<file path="src/rtl/uart_rx_ctrl.sv">
// uart_rx_ctrl
//   Sits between a UART byte receiver and a host. Each completed byte is
//   captured, acknowledged back to the receiver, and queued in a small
//   show-ahead FIFO. Sticky status flags and a registered interrupt cover
//   overflow, parity, framing and idle-character timeout.
//
// Ports
//   clk, reset_n        system clock / asynchronous active-low reset
//   baud_tick           16x baud pulse, drives the idle timeout counter
//   rx_stop_strobe      receiver byte-complete pulse
//   rx_byte             received byte (valid with rx_stop_strobe)
//   rx_parity_err       parity error for that byte (valid with strobe)
//   rx_framing_err      receiver framing error pulse
//   rx_idle             receiver line idle
//   rx_read_byte        one-clk acknowledge to the receiver
//   rx_clear_parity     one-clk pulse clearing the receiver parity flag
//   rd_en               host pop request
//   rd_data             FIFO head byte, 8'h00 when empty
//   rd_valid            FIFO not empty
//   level               FIFO occupancy 0..FIFO_DEPTH
//   thresh              level interrupt threshold, 0 disables
//   irq_en              global interrupt enable
//   clr_status          clears all sticky flags
//   status              sticky {timeout, framing_err, parity_err, overflow}
//   irq                 registered interrupt
//
//   state    | meaning
//   ---------+-------------------------------------------------------
//   IDLE     | waiting for rx_stop_strobe
//   CAPTURE  | byte latched; written to FIFO tail on this edge
//   ACK      | rx_read_byte (and optional rx_clear_parity) asserted
module uart_rx_ctrl #(
  parameter int FIFO_DEPTH    = 4,
  parameter int TIMEOUT_TICKS = 640
) (
  input  logic       clk,
  input  logic       reset_n,
  input  logic       baud_tick,
  input  logic       rx_stop_strobe,
  input  logic [7:0] rx_byte,
  input  logic       rx_parity_err,
  input  logic       rx_framing_err,
  input  logic       rx_idle,
  output logic       rx_read_byte,
  output logic       rx_clear_parity,
  input  logic       rd_en,
  output logic [7:0] rd_data,
  output logic       rd_valid,
  output logic [4:0] level,
  input  logic [4:0] thresh,
  input  logic       irq_en,
  input  logic       clr_status,
  output logic [3:0] status,
  output logic       irq
);

  localparam int AW = (FIFO_DEPTH > 1) ? $clog2(FIFO_DEPTH) : 1;
  localparam int CW = $clog2(TIMEOUT_TICKS + 1);
  localparam logic [CW-1:0] TO_LAST = CW'(TIMEOUT_TICKS - 1);
  localparam logic [4:0] DEPTH_L = 5'(FIFO_DEPTH);

  typedef enum logic [1:0] {ST_IDLE, ST_CAPTURE, ST_ACK} state_e;

  state_e          state_q, state_d;
  logic [7:0]      cap_byte_q, cap_byte_d;
  logic            cap_par_q, cap_par_d;
  logic [AW-1:0]   head_q, head_d, tail_q, tail_d;
  logic [4:0]      level_q, level_d;
  logic [CW-1:0]   to_cnt_q, to_cnt_d;
  logic [3:0]      status_q, status_d;
  logic            irq_q, irq_d;

  logic [7:0]      mem_byte [FIFO_DEPTH];
  logic            mem_par  [FIFO_DEPTH];

  logic empty, full, push, pop, cap_ovf, busy_strobe, to_hit;
  logic [3:0] status_set;

  // FSM next state and receiver handshake outputs
  always_comb begin
    state_d         = state_q;
    cap_byte_d      = cap_byte_q;
    cap_par_d       = cap_par_q;
    rx_read_byte    = 1'b0;
    rx_clear_parity = 1'b0;
    case (state_q)
      ST_IDLE: begin
        if (rx_stop_strobe) begin
          state_d    = ST_CAPTURE;
          cap_byte_d = rx_byte;
          cap_par_d  = rx_parity_err;
        end
      end
      ST_CAPTURE: state_d = ST_ACK;
      ST_ACK: begin
        state_d         = ST_IDLE;
        rx_read_byte    = 1'b1;
        rx_clear_parity = cap_par_q;
      end
      default: state_d = ST_IDLE;
    endcase
  end

  assign empty       = (level_q == 5'd0);
  assign full        = (level_q == DEPTH_L);
  assign pop         = rd_en & ~empty;
  // A pop on the same edge frees the slot, so a full FIFO still accepts.
  assign push        = (state_q == ST_CAPTURE) & (~full | pop);
  assign cap_ovf     = (state_q == ST_CAPTURE) & full & ~pop;
  assign busy_strobe = rx_stop_strobe & (state_q != ST_IDLE);

  always_comb begin
    head_d  = head_q;
    tail_d  = tail_q;
    level_d = level_q;
    if (pop)  head_d = head_q + AW'(1);
    if (push) tail_d = tail_q + AW'(1);
    case ({push, pop})
      2'b10:   level_d = level_q + 5'd1;
      2'b01:   level_d = level_q - 5'd1;
      default: level_d = level_q;
    endcase
  end

  // Idle timeout: counter sticks at its last value once reached, so the
  // flag re-asserts on later ticks until traffic resumes.
  always_comb begin
    to_cnt_d = to_cnt_q;
    to_hit   = 1'b0;
    if (push | pop | empty) begin
      to_cnt_d = '0;
    end else if (baud_tick & rx_idle) begin
      if (to_cnt_q == TO_LAST) to_hit = 1'b1;
      else                     to_cnt_d = to_cnt_q + CW'(1);
    end
  end

  assign status_set = {to_hit, rx_framing_err, pop & mem_par[head_q], cap_ovf | busy_strobe};

  always_comb begin
    status_d = status_set | (status_q & ~{4{clr_status}});
    irq_d    = irq_en & (((thresh != 5'd0) & (level_q >= thresh)) | (|status_q));
  end

  always_ff @(posedge clk or negedge reset_n) begin
    if (!reset_n) begin
      state_q    <= ST_IDLE;
      cap_byte_q <= 8'h00;
      cap_par_q  <= 1'b0;
      head_q     <= '0;
      tail_q     <= '0;
      level_q    <= 5'd0;
      to_cnt_q   <= '0;
      status_q   <= 4'b0000;
      irq_q      <= 1'b0;
    end else begin
      state_q    <= state_d;
      cap_byte_q <= cap_byte_d;
      cap_par_q  <= cap_par_d;
      head_q     <= head_d;
      tail_q     <= tail_d;
      level_q    <= level_d;
      to_cnt_q   <= to_cnt_d;
      status_q   <= status_d;
      irq_q      <= irq_d;
    end
  end

  // Storage needs no reset; rd_data is masked while empty.
  always_ff @(posedge clk) begin
    if (push) begin
      mem_byte[tail_q] <= cap_byte_q;
      mem_par[tail_q]  <= cap_par_q;
    end
  end

  assign rd_data  = empty ? 8'h00 : mem_byte[head_q];
  assign rd_valid = ~empty;
  assign level    = level_q;
  assign status   = status_q;
  assign irq      = irq_q;

endmodule

</file>
<file path="config.mk">
export PLATFORM = asap7
export DESIGN_NAME = uart_rx_ctrl
export DESIGN_NICKNAME = d
export VERILOG_FILES = /design/src/rtl/uart_rx_ctrl.sv
export SDC_FILE = /design/constraint.sdc
export NUM_CORES = 1
export LEC_CHECK = 0
export ABC_CLOCK_PERIOD_IN_PS = 750
export CORE_MARGIN = 1.2
export CORE_UTILIZATION = 40
export CORNER = TC
export CTS_BUF_LIST = BUFx4_ASAP7_75t_R
export DETAILED_ROUTE_END_ITERATION = 10
export DONT_BUFFER_PORTS = 1
export GPL_TIMING_DRIVEN = 0
export HOLD_SLACK_MARGIN = 2.0
export PLACE_DENSITY_LB_ADDON = 0.3
export SETUP_SLACK_MARGIN = 15.0
export SYNTH_ARGS = -nofsm -noshare
export SYNTH_HDL_FRONTEND = slang
export SYNTH_SLANG_ARGS = --single-unit
</file>
<file path="constraint.sdc">
# times in ps, capacitances in fF
create_clock -name clk -period 750 [get_ports clk]
set_input_delay 150 -clock clk [delete_from_list [all_inputs] [get_ports clk]]
set_output_delay 150 -clock clk [all_outputs]
set_load 3 [all_outputs]
</file>
# After elaboration in Yosys (flattened, before gate mapping)
# Memories as Yosys holds them, arrays and structs flattened.
# Cells that the tools add are included.
dict set report word_totals {
  ff_bits 35
  ram_bits 36
  in_bits 23
  out_inout_bits 21
  word_cells 68
  mem_count 2
}
dict set report op_classes {
  n_addsub 5
  order_cmp 1
  eq_ne 8
  muxes 14
  n_bitwise 20
  reduce_logical 9
}
# name depth word_bits read_ports rd_clocked_by_memory_dff wr line
set memory_table {}
lappend memory_table {mem_byte 4 8 1 0 1 73} ;# logic [7:0] mem_byte [FIFO_DEPTH];
lappend memory_table {mem_par 4 1 1 0 1 74} ;# logic mem_par [FIFO_DEPTH];
# op n
set ops {}
lappend ops {{$mux 10} 3}
lappend ops {{$add 10x1->10 const B} 1}
lappend ops {{$eq 10x10->1 const B} 1}
lappend ops {{$pmux 5 s2} 1}
lappend ops {{$and 1x1->1} 9}
lappend ops {{$mux 8} 1}
lappend ops {{$mux 1} 7}
lappend ops {{$reduce_bool 2->1} 3}
lappend ops {{$add 5x1->5 const B} 1}
lappend ops {{$eq 5x3->1 const B} 1}
lappend ops {{$ge 5x5->1} 1}
lappend ops {{$logic_not 5->1} 1}
lappend ops {{$or 1x1->1} 5}
lappend ops {{$reduce_bool 5->1} 1}
lappend ops {{$sub 5x1->5 const B} 1}
lappend ops {{$add 2x1->2 const B} 2}
lappend ops {{$and 4x4->4} 1}
lappend ops {{$eq 2x1->1 const B} 2}
lappend ops {{$eq 2x2->1 const B} 2}
lappend ops {{$ne 2x2->1 const B} 2}
lappend ops {{$not 4->4} 1}
lappend ops {{$or 4x4->4} 1}
lappend ops {{$pmux 2 s2} 1}
lappend ops {{$reduce_and 2->1} 2}
lappend ops {{4 further kinds} 6}

# Depth between registers and ports, before layout
dict set report depth {
  ltp_word 9
  mapped_depth 9
  depth_no_buf 8
}

# Worst setup path before layout
# Ideal clock, no wire load.
dict set report synth_path {
  path_type {input -> register}
  from {input rd_en}
  to {register level_q[3], in the netlist level[3]}
  setup_ps 18.8
  t_arrival_ps 398.1
  t_required_ps 731.2
  setup_slack_ps 333.1
  cell_stages 8
  path_buffers 0
  cell_sequence {INVx1 > AOI211x1 > FAx1 > INVx1 > FAx1 > OA211x2 > AO32x1 > XNOR2x2}
}
dict set report synth_between {
  elab_chain_cells 5
  elab_cells_between_ends 7
  classes_between {2 x eq/ne; 1 x mux; 3 x bitwise; 1 x reduce/logical}
}
# element line
set synth_rtl {}
lappend synth_rtl {{from (decl)} 46} ;# input logic rd_en,
lappend synth_rtl {{$and 1x1->1 (*)} 106} ;# assign pop = rd_en & ~empty;
lappend synth_rtl {{$or 1x1->1} 108} ;# assign push = (state_q == ST_CAPTURE) & (~full | pop);
lappend synth_rtl {{$and 1x1->1} 108}
lappend synth_rtl {{$eq 2x1->1 or $eq 2x2->1 (tied branches)} 118} ;# case ({push, pop})
lappend synth_rtl {{$pmux 5 s2 or $reduce_bool 2->1 (tied branches)} n/a}
lappend synth_rtl {{to (signal assigned)} 162} ;# level_q <= level_d;
lappend synth_rtl {{to (decl)} 68} ;# logic [4:0] level_q, level_d;
# Mark *: on every way between the ends. The rest lies on a longest branch, timed or not.
# A chain may end at the register's enable or synchronous reset.

# Worst setup path after layout
dict set report layout_path {
  from {register level_q[2], in the netlist level[2]}
  to {output rd_data[5]}
}
dict set report layout_between {
  elab_chain_cells 2
}
# element line
set layout_rtl {}
lappend layout_rtl {{$logic_not 5->1} 104} ;# assign empty = (level_q == 5'd0);
lappend layout_rtl {{$mux 8} 177} ;# assign rd_data = empty ? 8'h00 : mem_byte[head_q];
lappend layout_rtl {{to (decl)} 47} ;# output logic [7:0] rd_data,
# No other way between the ends.

==> summary.md <==
| Metric | Value |
|---|---|
| Clock-pin slew on the worst setup and hold paths | about 22 ps |
| Crit path capture type | primary output |
| Outcome | complete, no violations |
| Nets@finish | roughly 460 |
| Share of cells above drive strength 1 | 0.255 |
| Arr. time, crit path | 297 ps |
| Overall power | 0.497 mW |
| Row cnt | 42 |
| First-pass GRT wire length | 1.64 mm |
| Congestion Overflow GR | 0 |
| CP Max Fanout | 10 |
| Synth Register Bits | 71 |
| Final count of pins violating max slew | 0 |
| Fin Setup TNS | 0 ps |
| Largest net degree at the start of global routing | 36 |
| Layout fillers | 678 |
| Initial DRT Pass Iterations | 4 |
| CTS Hold Bufs | 0 |
| Vias | 3527 |
| Area grow syn2layout | 10.1% |
| Die width | 13.9 um |
| Overall die area | ~190 sq um |
| Total clock sinks | 71 |
| RSZ-0062 raised after global routing | false |
| Clock Path Buffers | 2 |
| Max Fclk | ~2200 MHz |
| IO Port Bufs | 0 |
| CTS tree | done |
| Routed WL per cell | ~2 um |
| Die Y | 13.9 um |
| CP Launch Type | flop |
| Worst slew margin | 0.668 |
| 1st-iter DRT viols | 61 |
| GRT busiest layer | M2 |
| Period utilization | 0.596 |
| Req. time, crit path | 600 ps |
| Clock skew | 3.95 ps |
| Clock root buffer | BUFx4 |
| Vias in the first global route | 3307 |
| Worst Hold Class | reg -> reg |
| Post-CTS setup buffer count | 0 |
| Antenna Violating Nets Remaining | 0 |
| Period minus WS final | 447 ps |
| GRT M3 Usage | 0.128 |
| GRT Total Usage | 0.0673 |
| Max Cap Viol | 0 |
| Yosys warnings | 1 |
| Power per cell area | 8490 nW/um^2 |
| Worst slew pin tran | 106 ps |
| Worst skew pair latency | ~63 ps |
| GR Util M4 | 0.0202 |
| Final wirelength | 1.03 mm |
| Post-synthesis sequential area ratio | 0.447 |
| Leak Pwr | 40.1 nW |
| Hold Vio Cnt, Final | 0 |
| Inserted Clock Buffers | 9 |
| M2 usage | 0.151 |
| Commonest non-fill, non-tap cell in the layout | INVx1 |
| Most frequent cells in the layout | INVx1 (54), DFFHQNx1 (36), DFFASRHQNx1 (35), TIEHIx1 (35), AOI21x1 (31) |
| CTS resizes | 0 |
| Via/cell ratio | 6.80 |
| Post-Syn Area | 53.2 sq um |
| Number of antenna diodes | 0 |
| Setup violators final | 0 |
| DRC | 0 |
| Routability cong. | around 0.58 |
| Initial core utilization | 0.410 |
| DP HPWL | 768 um |
| Core Region | 130 sq um |
| Placed inst area | 57.1 sq um |
| Storage element area | 23.8 sq um |
| Synth cell types | 36 |
| Avg Cell Area, Syn | 0.138 sq um |
| Reg2Reg Setup Slack | between 300 and 400 ps |
| Multi-input gate area | 24.9 sq um |
| Synth Instances | 385 |
| Hold_ws | 52.9 ps |
| Design area | 58.6 sq um |
| # IOs | 44 |
| Peak supply drop | 2.14 mV |
| H-Tree Depth | 3 |
| Crit Path Category | reg -> out |
cells in the mapped netlist:
cell type     n  area share
AND2x2        6      0.0099
AND3x1       10       0.016
AND4x1       23       0.044
AND4x2        8       0.018
AND5x1        1      0.0022
AO211x2       1      0.0044
AO21x1       15       0.025
AO221x1       1      0.0027
AO22x1        2      0.0049
AO32x1        4      0.0088
AOI211x1      4       0.013
AOI21x1      31       0.068
BUFx2        21       0.029
BUFx3         3      0.0049
BUFx6f        2      0.0055
DFFASRHQNx1  35        0.25
DFFHQNx1     36        0.20
FAx1          2      0.0077
INVx1        54       0.044
NAND2x1      28       0.046
NOR2x1       15       0.025
NOR3x1        1      0.0030
OA211x2      21       0.046
OA21x2       19       0.036
OA22x2        1      0.0027
OAI21x1       3      0.0066
OAI22x1       1      0.0027
OR2x2         2      0.0033
OR2x4         3      0.0066
OR3x1         8       0.013
OR4x1        12       0.023
OR4x2         1      0.0022
OR5x1         3      0.0066
TIEHIx1       1     0.00082
XNOR2x2       5       0.015
XOR2x2        2      0.0060
flip-flops by register name, indices dropped and copies added, names as in the netlist, 2 cells and up:
| name | cells |
|---|---|
| mem_par | 4 |
| to_cnt_q | 10 |
| head_q | 2 |
| mem_byte | 32 |
| state_q | 2 |
| tail_q | 2 |
| level | 5 |
| status | 4 |
| cap_byte_q | 8 |
metal layers:
layer / wire, um / part of all wire
M2: 430 / 0.42
M4: 68 / 0.066
M7: 0 / 0
M5: 48 / 0.047
M3: 480 / 0.47
M6: 0 / 0
per-stage QoR:
stage | cells | setup WS, ps | util
4_1_cts | 519 | 300 | 0.451
2_1_floorplan | 419 | 333 | -
3_3_place_gp | 503 | 317 | 0.440
3_5_place_dp | 503 | 311 | 0.440
5_1_grt | 519 | 289 | 0.451
6_report | 519 | 303 | 0.451
worst max-delay path, stage by stage, from the launching register on:
cell	delay, ps
DFFASRHQNx1	80
AND5x1	61
INVx1	16
BUFx2	37
OA21x2	34
layout make-up:
cell class / count / area share
tie: 35 / 0.0261
clock inverter: 4 / 0.00398
tap: 84 / 0.0418
sequential: 71 / 0.406
buffer: 26 / 0.0356
inverter: 54 / 0.0403
multi-input combinational: 233 / 0.426
clock buffer: 12 / 0.0209
final timing paths:
kind | startpoint | end | cells after the start
hold reg to reg | mem_byte[2][0] | mem_byte[2][0] | 1
setup reg to reg | level[2] | level[3] | 8
max in group asynchronous | reset_n | tail_q[0] | 0
min in group asynchronous | reset_n | cap_par_q | 0
hold / removal | mem_byte[2][0] | mem_byte[2][0] | 1
setup / recovery | level[2] | rd_data[5] | 4
cells by family (layout without fill, tap and decap cells):
group                    after synthesis  in the layout  synth area share
AND/OR/NAND/NOR                      121            121             0.219
AO/OA/AOI/OAI                        103            103             0.221
buffers and inverters                 80             96            0.0836
flip-flops                            71             71             0.447
XOR/XNOR                               7              7            0.0211
adder cells (fa/ha/maj)                2              2           0.00768
other                                  1             35          0.000822
power by group:
part	switching, mW	internal, mW	total (mW)	leakage (nW)
Sequential	0.0347	0.172	0.207	14.0
Clock	0.0381	0.0298	0.0679	1.64
Combinational	0.122	0.100	0.222	24.5
Total	0.195	0.302	0.497	40.1
(Power assumes the default switching activity.)
